`src/rtl/wb_mem_wt_sequencer_if.sv`:
```
`default_nettype none
// ============================================================================
// Module      : wb_mem_wt_sequencer_if
// Description : Bundles the WB store-request handshake and the MEM chunk
//               write port seen by wb_mem_wt_sequencer.
//               slave  = the sequencer itself
//               master = the surrounding WB control logic and MEM model
// Revision    : 1.0 - initial release
// ============================================================================
interface wb_mem_wt_sequencer_if;

  // WB -> sequencer store request
  logic        req_v;
  logic [31:0] req_addr;
  logic [1:0]  req_size;
  logic [63:0] req_data;
  logic [31:0] req_pa1;
  logic [31:0] req_pa2;
  logic        req_stall;

  // Sequencer -> MEM chunk write port
  logic        mem_en;
  logic [31:0] mem_addr;
  logic [7:0]  mem_be;
  logic [63:0] mem_data;
  logic        mem_rdy;
  logic        done;

  modport slave (
    input  req_v, req_addr, req_size, req_data, req_pa1, req_pa2, mem_rdy,
    output req_stall, mem_en, mem_addr, mem_be, mem_data, done
  );

  modport master (
    output req_v, req_addr, req_size, req_data, req_pa1, req_pa2, mem_rdy,
    input  req_stall, mem_en, mem_addr, mem_be, mem_data, done
  );

endinterface
`default_nettype wire

```
`src/rtl/wb_mem_wt_sequencer.sv`:
```
`default_nettype none
// ============================================================================
// Module      : wb_mem_wt_sequencer
// Description : Turns one write-back store into one or two MEM write chunks.
//               A store that runs past the end of its page is split: the
//               first chunk lands in the PA1 frame, the remainder at offset 0
//               of the PA2 frame. WB is stalled until every chunk is taken.
// Options     : WB_SEQ_BYPASS_EN - when defined, an unsplit request arriving
//               in IDLE is presented to MEM in the same cycle and completes
//               with zero latency if MEM is ready.
// Parameters  : PAGE_BITS - log2 of page size in bytes (must be >= 4).
// Revision    : 1.0 - initial release
// ============================================================================
module wb_mem_wt_sequencer #(
  parameter int PAGE_BITS = 12
) (
  input  wire logic             CLK,
  input  wire logic             CLR,
  wb_mem_wt_sequencer_if.slave  bus
);

  localparam logic [PAGE_BITS:0] c_PAGE_SIZE = {1'b1, {PAGE_BITS{1'b0}}};

  typedef enum logic [1:0] {
    S_IDLE  = 2'd0,
    S_SEND0 = 2'd1,
    S_SEND1 = 2'd2
  } state_t;

  // Contiguous byte-enable mask of n bytes starting at lane 0 (n = 0..8).
  function automatic logic [7:0] f_be_mask(input logic [3:0] n);
    return 8'hFF >> (4'd8 - n);
  endfunction

  // --------------------------------------------------------------------------
  // Chunk geometry of the incoming request. Computed from the live request
  // so the registered path can capture ready-made chunk descriptors and the
  // bypass path can present chunk 0 directly.
  // --------------------------------------------------------------------------
  logic [PAGE_BITS-1:0] w_off;
  logic [3:0]           w_bytes;
  logic [PAGE_BITS:0]   w_end;
  logic [PAGE_BITS:0]   w_room;
  logic                 w_split;
  logic [3:0]           w_bytes0;
  logic [3:0]           w_bytes1;
  logic [31:0]          w_addr0;
  logic [31:0]          w_addr1;
  logic [7:0]           w_be0;
  logic [7:0]           w_be1;
  logic [63:0]          w_data1;

  // Split decision and per-chunk address/enable/data for the request inputs.
  always_comb begin
    w_off    = bus.req_addr[PAGE_BITS-1:0];
    w_bytes  = 4'd1 << bus.req_size;
    // One extra bit so an 8-byte store near the top of the page cannot wrap.
    w_end    = {1'b0, w_off} + {{(PAGE_BITS-3){1'b0}}, w_bytes};
    // Ending exactly on the last byte of the page is still a single chunk.
    w_split  = (w_end > c_PAGE_SIZE);
    w_room   = c_PAGE_SIZE - {1'b0, w_off};
    // When split, the room left in the page is 1..7 bytes and fits in 4 bits.
    w_bytes0 = w_split ? w_room[3:0] : w_bytes;
    w_bytes1 = w_bytes - w_bytes0;
    // The offset is placed verbatim; the frame bits come only from PA1/PA2.
    w_addr0  = {bus.req_pa1[31:PAGE_BITS], w_off};
    w_addr1  = {bus.req_pa2[31:PAGE_BITS], {PAGE_BITS{1'b0}}};
    w_be0    = f_be_mask(w_bytes0);
    w_be1    = f_be_mask(w_bytes1);
    // Second chunk carries the bytes that did not fit, re-aligned to lane 0.
    w_data1  = bus.req_data >> {w_bytes0, 3'b000};
  end

  // Frame-offset bits of PA1/PA2 and the linear page number are not needed.
  logic w_unused;
  assign w_unused = ^{bus.req_pa1[PAGE_BITS-1:0], bus.req_pa2[PAGE_BITS-1:0],
                      bus.req_addr[31:PAGE_BITS], w_room[PAGE_BITS:4]};

  // --------------------------------------------------------------------------
  // State and registered outputs
  // --------------------------------------------------------------------------
  state_t      state_q;
  logic        req_stall_q;
  logic        mem_en_q;
  logic [31:0] mem_addr_q;
  logic [7:0]  mem_be_q;
  logic [63:0] mem_data_q;
  logic        last_q;     // chunk currently presented is the final one
  logic [31:0] addr1_q;    // second chunk, prepared at acceptance time
  logic [7:0]  be1_q;
  logic [63:0] data1_q;

  // Same-cycle presentation of an unsplit request straight from WB.
  logic w_byp;
`ifdef WB_SEQ_BYPASS_EN
  assign w_byp = (state_q == S_IDLE) & bus.req_v & ~w_split & ~CLR;
`else
  assign w_byp = 1'b0;
`endif

  // Sequencer FSM: accepts a request, walks its chunks, returns to IDLE.
  always_ff @(posedge CLK) begin
    if (CLR) begin
      state_q     <= S_IDLE;
      req_stall_q <= 1'b0;
      mem_en_q    <= 1'b0;
      mem_addr_q  <= 32'h0;
      mem_be_q    <= 8'h0;
      mem_data_q  <= 64'h0;
      last_q      <= 1'b0;
      addr1_q     <= 32'h0;
      be1_q       <= 8'h0;
      data1_q     <= 64'h0;
    end else begin
      case (state_q)
        S_IDLE: begin
          // A bypassed store that MEM takes immediately never leaves IDLE.
          if (bus.req_v && !(w_byp && bus.mem_rdy)) begin
            state_q     <= S_SEND0;
            req_stall_q <= 1'b1;
            mem_en_q    <= 1'b1;
            mem_addr_q  <= w_addr0;
            mem_be_q    <= w_be0;
            mem_data_q  <= bus.req_data;
            last_q      <= ~w_split;
            addr1_q     <= w_addr1;
            be1_q       <= w_be1;
            data1_q     <= w_data1;
          end
        end

        S_SEND0: begin
          if (bus.mem_rdy) begin
            if (!last_q) begin
              state_q    <= S_SEND1;
              mem_addr_q <= addr1_q;
              mem_be_q   <= be1_q;
              mem_data_q <= data1_q;
              last_q     <= 1'b1;
            end else begin
              state_q     <= S_IDLE;
              req_stall_q <= 1'b0;
              mem_en_q    <= 1'b0;
              mem_addr_q  <= 32'h0;
              mem_be_q    <= 8'h0;
              mem_data_q  <= 64'h0;
              last_q      <= 1'b0;
            end
          end
        end

        S_SEND1: begin
          if (bus.mem_rdy) begin
            state_q     <= S_IDLE;
            req_stall_q <= 1'b0;
            mem_en_q    <= 1'b0;
            mem_addr_q  <= 32'h0;
            mem_be_q    <= 8'h0;
            mem_data_q  <= 64'h0;
            last_q      <= 1'b0;
          end
        end

        default: begin
          state_q     <= S_IDLE;
          req_stall_q <= 1'b0;
          mem_en_q    <= 1'b0;
          last_q      <= 1'b0;
        end
      endcase
    end
  end

  // --------------------------------------------------------------------------
  // Output drive: registered chunk unless the bypass path is active.
  // --------------------------------------------------------------------------
  logic w_mem_en;
  assign w_mem_en      = mem_en_q | w_byp;
  assign bus.mem_en    = w_mem_en;
  assign bus.mem_addr  = w_byp ? w_addr0      : mem_addr_q;
  assign bus.mem_be    = w_byp ? w_be0        : mem_be_q;
  assign bus.mem_data  = w_byp ? bus.req_data : mem_data_q;
  assign bus.req_stall = req_stall_q;
  // Completion is seen in the cycle MEM takes the final chunk.
  assign bus.done      = w_mem_en & bus.mem_rdy & (w_byp | last_q);

endmodule
`default_nettype wire

```
`src/flat_wrapper.sv`:
```
// flat-port wrapper written by rule: the top's interface ports become plain ports
module wb_mem_wt_sequencer_flat 
#(
  parameter int PAGE_BITS = 12
)
  (CLK, CLR, bus_req_v, bus_req_addr, bus_req_size, bus_req_data, bus_req_pa1, bus_req_pa2, bus_mem_rdy, bus_req_stall, bus_mem_en, bus_mem_addr, bus_mem_be, bus_mem_data, bus_done);
  wb_mem_wt_sequencer_if bus_i ();
  input  wire logic CLK;
  input  wire logic CLR;
  input wire logic [$bits(bus_i.req_v)-1:0] bus_req_v;
  input wire logic [$bits(bus_i.req_addr)-1:0] bus_req_addr;
  input wire logic [$bits(bus_i.req_size)-1:0] bus_req_size;
  input wire logic [$bits(bus_i.req_data)-1:0] bus_req_data;
  input wire logic [$bits(bus_i.req_pa1)-1:0] bus_req_pa1;
  input wire logic [$bits(bus_i.req_pa2)-1:0] bus_req_pa2;
  input wire logic [$bits(bus_i.mem_rdy)-1:0] bus_mem_rdy;
  output wire logic [$bits(bus_i.req_stall)-1:0] bus_req_stall;
  output wire logic [$bits(bus_i.mem_en)-1:0] bus_mem_en;
  output wire logic [$bits(bus_i.mem_addr)-1:0] bus_mem_addr;
  output wire logic [$bits(bus_i.mem_be)-1:0] bus_mem_be;
  output wire logic [$bits(bus_i.mem_data)-1:0] bus_mem_data;
  output wire logic [$bits(bus_i.done)-1:0] bus_done;
  assign bus_i.req_v = bus_req_v;
  assign bus_i.req_addr = bus_req_addr;
  assign bus_i.req_size = bus_req_size;
  assign bus_i.req_data = bus_req_data;
  assign bus_i.req_pa1 = bus_req_pa1;
  assign bus_i.req_pa2 = bus_req_pa2;
  assign bus_i.mem_rdy = bus_mem_rdy;
  assign bus_req_stall = bus_i.req_stall;
  assign bus_mem_en = bus_i.mem_en;
  assign bus_mem_addr = bus_i.mem_addr;
  assign bus_mem_be = bus_i.mem_be;
  assign bus_mem_data = bus_i.mem_data;
  assign bus_done = bus_i.done;
  wb_mem_wt_sequencer #(.PAGE_BITS(PAGE_BITS)) u_core (.CLK(CLK), .CLR(CLR), .bus(bus_i));
endmodule
```
`config.mk`:
```
export PLATFORM = asap7
export DESIGN_NAME = wb_mem_wt_sequencer_flat
export DESIGN_NICKNAME = d
export VERILOG_FILES = /design/src/rtl/wb_mem_wt_sequencer_if.sv /design/src/rtl/wb_mem_wt_sequencer.sv /design/src/flat_wrapper.sv
export SDC_FILE = /design/constraint.sdc
export NUM_CORES = 1
export LEC_CHECK = 0
export ABC_AREA = 0
export BUFFER_PORTS_ARGS = -buffer_cell BUFx4_ASAP7_75t_R
export CAP_MARGIN = 0
export CELL_PAD_IN_SITES_DETAIL_PLACEMENT = 0
export CELL_PAD_IN_SITES_GLOBAL_PLACEMENT = 1
export CORE_MARGIN = 1
export CORE_UTILIZATION = 43
export CORNER = WC
export CTS_BUF_LIST = BUFx4_ASAP7_75t_R BUFx8_ASAP7_75t_R
export DETAILED_ROUTE_END_ITERATION = 12
export GPL_TIMING_DRIVEN = 0
export PLACE_DENSITY_LB_ADDON = 0.08
export SLEW_MARGIN = 40
export SYNTH_ARGS = -nofsm -noshare
export SYNTH_HDL_FRONTEND = slang
export SYNTH_SLANG_ARGS = --single-unit
```
`constraint.sdc`:
```
# times in ps, capacitances in fF
create_clock -name CLK -period 530 [get_ports CLK]
set_input_delay 0 -clock CLK [delete_from_list [all_inputs] [get_ports CLK]]
set_output_delay 0 -clock CLK [all_outputs]
set_load 2 [all_outputs]
```
---- Yosys cells after proc, flatten, opt, wreduce, memory -nomap -nowiden ----
Cells that the tools add are included.
word-level totals
  input bits .............................. 166
  flip-flop bits (word level) ............. 200
  output and inout port bits .............. 107
cells by class
  $add $sub $neg .......................... 5
  reductions and logical operators ........ 6
  mux-type cells .......................... 30
  shift operators ......................... 4
  bitwise gates (word level) .............. 3
  order comparisons ....................... 1
  equality and inequality tests ........... 6
operator list
  kind                                                    count
  2-to-1 mux 64 bit                                       4
  one-hot mux 64 bit (3 select lines)                     1
  2-to-1 mux 32 bit                                       4
  one-hot mux 32 bit (3 select lines)                     1
  >> shifter 64 x 7 -> 64 bit                             1
  2-to-1 mux 8 bit                                        4
  one-hot mux 8 bit (3 select lines)                      1
  >> shifter 8 x 4 -> 8 bit (first input constant)        2
  adder 12 x 4 -> 13 bit                                  1
  greater-than comparator 13 bit (second input constant)  1
  2-to-1 mux 2 bit                                        4
  AND reduction 4 bit                                     2
  subtractor 4 bit (first input constant)                 2
  2-to-1 mux 1 bit                                        7
  != test 2 bit (second input constant)                   3
  one-hot mux 1 bit (3 select lines)                      2
  one-hot mux 2 bit (3 select lines)                      1
  2-to-1 mux 4 bit                                        1
  left shift 1 x 2 -> 4 bit (first input constant)        1
  subtractor 1 x 4 -> 4 bit (first input constant)        1
  subtractor 4 bit                                        1
  AND reduction 3 bit                                     1
  nonzero test 3 bit                                      1
  AND 1 bit                                               2
  6 further kinds                                         6

---- Longest topological paths before layout ----
Gate-level depths: netlist of the first run.
  depth after elaboration ................. 8
  gate-level depth with buffers ........... 12

---- Least setup slack after synthesis of the first run ----
OpenSTA, ideal clock, no wires.
  path kind ............................... input -> register
  start point ............................. in bus_req_addr[2]
  end point ............................... reg u_core.data1_q[10]
  data required time ...................... 502.4 ps
  data arrival time ....................... 432.9 ps
  stages .................................. 11
  buffers on the path ..................... 3
  path slack .............................. 69.6 ps
  library setup time ...................... 27.6 ps
  path through ............................ BUFx3 -> AO21x1 -> OA21x2 -> NAND2x1 -> OR3x2 -> OAI21x1 -> BUFx6f -> AND3x1 -> AO211x2 -> AO32x1 -> BUFx2
on the way
  cells in the longest elaborated chain, start to end .. 4
  elaborated cells between the ends (all ways) .. 5
ends and longest elaborated chain
  item                             line                        text
  start: declaration               flat_wrapper.sv:11          input wire logic [$bits(bus_i.req_addr)-1:0] bus_req_addr;
  adder 12 x 4 -> 13 bit           wb_mem_wt_sequencer.sv:58   w_end = {1'b0, w_off} + {{(PAGE_BITS-3){1'b0}}, w_bytes};
  greater-than comparator 13 bit   wb_mem_wt_sequencer.sv:60   w_split = (w_end > c_PAGE_SIZE);
  2-to-1 mux 4 bit (*)             wb_mem_wt_sequencer.sv:63   w_bytes0 = w_split ? w_room[3:0] : w_bytes;
  >> shifter 64 x 7 -> 64 bit (*)  wb_mem_wt_sequencer.sv:71   w_data1 = bus.req_data >> {w_bytes0, 3'b000};
  end signal: assignment           wb_mem_wt_sequencer.sv:128  data1_q <= w_data1;
  end: declaration                 wb_mem_wt_sequencer.sv:91   logic [63:0] data1_q;
Every way passes the cells marked *; elsewhere a longest branch is shown, timed or not.
A chain may end at the register's enable or synchronous reset.

---- Worst setup path in the final report of the first run ----
  start point ............................. reg u_core.state_q[0]
  end point ............................... reg u_core.mem_addr_q[31]
on the way
  cells in the longest elaborated chain, start to end .. 3
  elaborated cells between the ends (all ways) .. 9
ends and longest elaborated chain
  item                                                                  line                        text
  start: declaration                                                    wb_mem_wt_sequencer.sv:82   state_t state_q;
  start signal: assignment                                              wb_mem_wt_sequencer.sv:104  state_q <= S_IDLE;
  start signal: assignment                                              wb_mem_wt_sequencer.sv:119  state_q <= S_SEND0;
  start signal: assignment                                              wb_mem_wt_sequencer.sv:135  state_q <= S_SEND1;
  == test 2 bit (tied with other cells)                                 wb_mem_wt_sequencer.sv:115  case (state_q)
  != test 2 bit (no source line) or nonzero test 3 bit (tied branches)  n/a
  AND reduction 4 bit (no source line)                                  n/a
  end signal: assignment                                                wb_mem_wt_sequencer.sv:122  mem_addr_q <= w_addr0;
  end signal: assignment                                                wb_mem_wt_sequencer.sv:136  mem_addr_q <= addr1_q;
  end: declaration                                                      wb_mem_wt_sequencer.sv:85   logic [31:0] mem_addr_q;
Parallel ways exist; a longest one is shown, timed or not.

==> run metrics, run 1 <==
critical path type=reg -> reg; setup tns final=0 ps; post-synthesis sequential area ratio=36.1%; wire per inst=approximately 2.6 um; vias in the first global route=~13000; worst clock skew=between 8 and 9 ps; fin. max-slew vios=0; Die Ht=20.9 um; Congestion Overflow GR=0; non-filler cells, final=1945; Rel. slew slack=approximately 64%; Pwr Total=a little over 0.9 mW; Syn-to-layout area delta=32.4%; Worst Path Required=between 600 and 700 ps; Final WS setup=14.9 ps; Largest delay share family, worst path=buffers and inverters; fmax=between 1.5 and 2 GHz; final instance area=between 200 and 250 um2; first drt pass iteration count=4; initial core utilization=a little over two fifths; maximum clock path buffer count=2; drt initial violations=380; Port Buffers=between 200 and 250; CTS H-tree depth=4; Inst Count DP=1667; max incr delay on CP=75 ps; Num CTS Buffers=17; DR vias/cell=7.29; Pwr per Cell Area=about 4400 nW/um2; HP Class=in -> reg; RSZ-0062 raised after global routing=no; pre-CTS setup slack=-16.7 ps; DP Area=between 150 and 200 um2; CTS tree=done; Nets=between 1500 and 2000; leading cell type in the layout, fill and taps excluded=BUFx2; DR vias=14200; Synth Cell Area=154 um2; Setup crit start kind=register; clock tree sinks=around 190; #FFs+latches synth=between 150 and 200; # setup viols final=0; crit path capture type=register; GRT Resource Usage Total=between 10% and 20%; crit-path cells=BUFx2 > AND3x1 > BUFx2 > AO21x1 > BUFx2 > BUFx2 > OA211x2 > BUFx2; Post-Syn Area per Cell=roughly 0.12 um2; VDD IR max=around 1900 uV; clk root buf=BUFx4; Worst Tran Pin Value=116 ps; layout cell share with drive strength beyond 1=a little over half; Mapped Cells=between 1000 and 1500; crit path max-delay cell type=DFFHQNx1; status=completed; final core occ=58.0%; final hold vios=0; ant diodes=0; maximum number of pins on one net before global-route repair=17; Detailed Place HPWL=3710 um; DRC Markers=0; WHS=a little under 7 ps; later-pin clock latency in the skew report=about 120 ps; Final ANT Viol Nets=0; first-pass GRT wire length=7240 um; fraction of registers with async set or reset after synthesis=0%; io pins=approximately 270; Leak=2710 nW; Die X=around 21 um; die footprint=438 um2; crit share post-route=97.2%; Yosys Warn Count=1; clock-pin transition on the worst setup and hold timing paths=approximately 29 ps; syn nets=approximately 1500; Synth Flop Type=DFFHQNx1; min Tclk post-route=between 500 and 600 ps; CP max FO=10; distinct cell type count of the synthesized netlist=37; CP most frequent cell=BUFx2; most frequent cells in the layout=429 x BUFx2, 229 x BUFx4, 191 x DFFHQNx1, 172 x INVx1, 121 x AO21x1; Site Rows=69; Worst Path Buf+Inv=5; max-cap violations=0; RePlAce Congestion=0.616; final WL=4980 um; Core ar.=about 350 um2; critical path arrival=616 ps
-- worst reg2reg max path, stage by stage, from the launching register on --
cell,delay [ps]
DFFHQNx1,75
BUFx2,49
AND3x1,45
BUFx2,51
AO21x1,46
BUFx2,71
BUFx2,77
OA211x2,54
BUFx2,26
-- Yosys cell counts (7+ instances only) --
| cell | instances | share of area [%] |
|---|---|---|
| AO221x1 | 30 | 2.8 |
| AO32x1 | 108 | 8.2 |
| BUFx6f | 8 | 0.76 |
| OR3x1 | 29 | 1.6 |
| NAND2x1 | 53 | 3.0 |
| OA21x2 | 79 | 5.2 |
| OR2x2 | 33 | 1.9 |
| INVx1 | 172 | 4.9 |
| OA211x2 | 64 | 4.8 |
| DFFHQNx1 | 191 | 36 |
| AND2x2 | 72 | 4.1 |
| AO21x1 | 121 | 6.9 |
| OAI21x1 | 7 | 0.53 |
| AND3x1 | 57 | 3.2 |
| BUFx2 | 187 | 8.8 |
| NOR2x1 | 38 | 2.2 |
| AOI21x1 | 18 | 1.4 |
-- cells by family after synthesis --
family | share of synthesized area [%]
flops | 36.1
xor+xnor | 0.520
compound gates | 31.7
simple gates | 16.7
buf+inv | 15.0
-- flip-flops by register name, summed over array words and instances (netlist names) --
signal                flops
u_core.bus.req_stall      1
u_core.mem_data_q        64
u_core.state_q            2
u_core.mem_addr_q        32
u_core.data1_q           56
u_core.last_q             1
u_core.be1_q              7
u_core.mem_be_q           8
u_core.addr1_q           20
-- final cells by class --
cell class | count | area [um2]
plain buffers | 202 | 15.5
clock buffers | 30 | 4.88
clock inverters | 2 | 0.190
fillers | 2100 | 148
inverters | 174 | 7.64
multi-input cells | 738 | 75.4
flip-flops and latches | 191 | 55.7
well taps | 138 | 4.02
repair buffers | 470 | 40.8
-- final timing paths --
kind | from | to | slack, ps | depth (start not counted)
worst max-delay path | u_core.state_q[0] | u_core.mem_addr_q[31] | 15 | 8
worst max register to register | u_core.state_q[0] | u_core.mem_addr_q[31] | 15 | 8
worst min register to register | u_core.be1_q[2] | u_core.be1_q[2] | 79 | 1
worst min-delay path | bus_req_size[1] | u_core.be1_q[6] | 7 | 6
-- repair_timing --
| item | CTS | global route |
|---|---|---|
| hold endpoints to repair | 146 | 6 |
| hold buffers | 239 | 6 |
| gates resized for setup | 1 | 3 |
| setup endpoints to repair | 7 | 48 |
| gates cloned | 0 | 0 |
| setup buffers | 0 | 1 |
-- metal layers --
layer | routed length [um] | part of all wire (%) | vias to the layer above | track usage, %
M3 | 2360 | 47 | 999 | 27.1
M2 | 1890 | 38 | 7583 | 31.9
M7 | 0 | 0 | - | 0
M6 | 0 | 0 | 0 | 0
M4 | 589 | 12 | 160 | 4.48
M1 | - | - | 5429 | -
M5 | 142 | 2.8 | 0 | 2.69
-- report_power, final --
part	switching, mW	total (mW)	internal [mW]
Sequential	0.00979	0.381	0.371
Clock	0.114	0.254	0.139
Combinational	0.127	0.273	0.144
No activity file was read; power rests on OpenSTA's default activity.
==> run 2: changes to the inputs <==
CORE_ASPECT_RATIO = 1.1   (was unset)
PLACE_DENSITY = 0.83   (was unset)
PLACE_DENSITY_LB_ADDON = unset   (was 0.08)
==> run metrics, run 2 (same netlist as run 1, synthesis figures left out) <==
DRC Markers=0; Worst Reg-to-Reg Cells=8; area of the multi-input gates=~75 um2; fmax=roughly 1.9 GHz; M4 WL=roughly 560 um; status=completed; Pwr Total=between 0.8 and 0.9 mW; Detailed Place HPWL=approximately 3700 um; clk root buf=BUFx4; Site Rows=73; critical path type=reg -> reg; DR vias/cell=7.33; vias in the first global route=approximately 13000; VDD IR max=between 1500 and 2000 uV; Pwr per Cell Area=between 4000 and 5000 nW/um2; crit-path cells=BUFx2 > AND3x1 > BUFx2 > AO21x1 > BUFx2 > BUFx2 > AND3x1 > OA21x2; register area=55.7 um2; Die Ht=21.9 um; later-pin clock latency in the skew report=122 ps; DR vias=roughly 14000; Setup crit start kind=register; drt initial violations=361; fin. max-slew vios=0; maximum number of pins on one net before global-route repair=17; Nets=around 2000; Routed M2 length=about 1800 um; maximum clock path buffer count=2; crit path capture type=register; worst clock skew=about 8 ps; leading cell type in the layout, fill and taps excluded=BUFx2; clock-pin transition on the worst setup and hold timing paths=between 20 and 30 ps; first-pass GRT wire length=7220 um; Final ANT Viol Nets=0; CTS tree=done; GRT Resource Usage Total=about an eighth; CP most frequent cell=BUFx2; Worst Tran Pin Value=122 ps; Port Buffers=~220; Core ar.=354 um2; Worst Path Required=between 600 and 700 ps; CP max FO=10; critical path arrival=618 ps; Largest regs=u_core.mem_data_q x64, u_core.data1_q x56, u_core.mem_addr_q x32; first drt pass iteration count=4; max-cap violations=0; Syn-to-layout area delta=32.2%; Worst Hold Depth=6; crit share post-route=a little over nine tenths; ant diodes=0; # setup viols final=0; Die X=between 20 and 25 um; clock tree sinks=between 150 and 200; WHS=between 4 and 5 ps; crit path max-delay cell type=DFFHQNx1; min Tclk post-route=between 500 and 600 ps; CTS H-tree depth=4; final core occ=57.5%; Leak=between 2000 and 3000 nW; setup tns final=0 ps; M3 routed WL=2410 um; most frequent cells in the layout=432 x BUFx2, 226 x BUFx4, 191 x DFFHQNx1, 172 x INVx1, 121 x AO21x1; max incr delay on CP=just under 80 ps; HP Class=in -> reg; RePlAce Congestion=a little over 0.6; RSZ-0062 raised after global routing=no; Rel. slew slack=62.0%; initial core utilization=between 40 and 50%; max FFs per register=64; Congestion Overflow GR=0; Inst Count DP=roughly 1700; die footprint=roughly 440 um2; Num CTS Buffers=17; final hold vios=0; non-filler cells, final=1955; Most flops, register=u_core.mem_data_q; Layout fillers=about 1900; layout cell share with drive strength beyond 1=53.8%; final WL=4890 um; wire per inst=around 2.5 um; io pins=273
==> run 2: changes by cell type in the layout (fill, tap and decap cells not counted) <==
cell,delta
BUFx3,-1
BUFx8,-7
INVx4,+4
INVx3,+1
BUFx2,+3
BUFx4,-3
INVx5,+2
INVx6,+1
INVx2,+2
==> run 2: final cells by class <==
cell class / count / share of cell area [%]
multi-input cells: 738 / 37.0
flip-flops and latches: 191 / 27.3
clock buffers: 20 / 1.65
plain buffers: 202 / 7.60
clock inverters: 12 / 0.515
repair buffers: 472 / 20.1
inverters: 174 / 3.75
well taps: 146 / 2.09
==> run 2: what timing repair did <==
item,4_1_cts,5_1_grt
resized for setup,1,1
pin swaps,0,0
hold buffers,239,7
hold endpoints to repair,146,6
setup buffers,0,2
endpoints found under the setup margin,6,28
cloned,0,0
==> run 2: routing by layer <==
metal	global-route usage, %	share of wire (%)
M4	4.03	12
M6	0	0
M5	3.15	3.0
M3	27.9	49
M2	29.1	36
M7	0	0
==> run 2: path summary, 6_finish.rpt <==
path,from,to,slack (ps)
hold / removal,bus_req_size[1],u_core.be1_q[6],4
hold reg to reg,u_core.be1_q[2],u_core.be1_q[2],78
setup / recovery,u_core.state_q[0],u_core.mem_data_q[39],12
setup reg to reg,u_core.state_q[0],u_core.mem_data_q[39],12
==> run 2: report_power, final <==
group	leakage, nW	internal (mW)	total [mW]	switching, mW
clock	79.7	0.104	0.230	0.126
combinational	2100	0.144	0.273	0.127
sequential	515	0.371	0.381	0.00975
==> run 2: critical path: cells and delay by family, from the launching register on <==
kind,cells,cell delay (ps)
buf+inv,4,240
compound gates,2,80
simple gates,2,95
flops,1,77
==> run 2: through the flow <==
step	setup slack, ps	instance area, um2
after floorplan	69.6	154
after global placement	-12.5	181
after detailed placement	-14.9	181
after CTS	9.17	203
after global routing	1.94	204
final	11.6	204
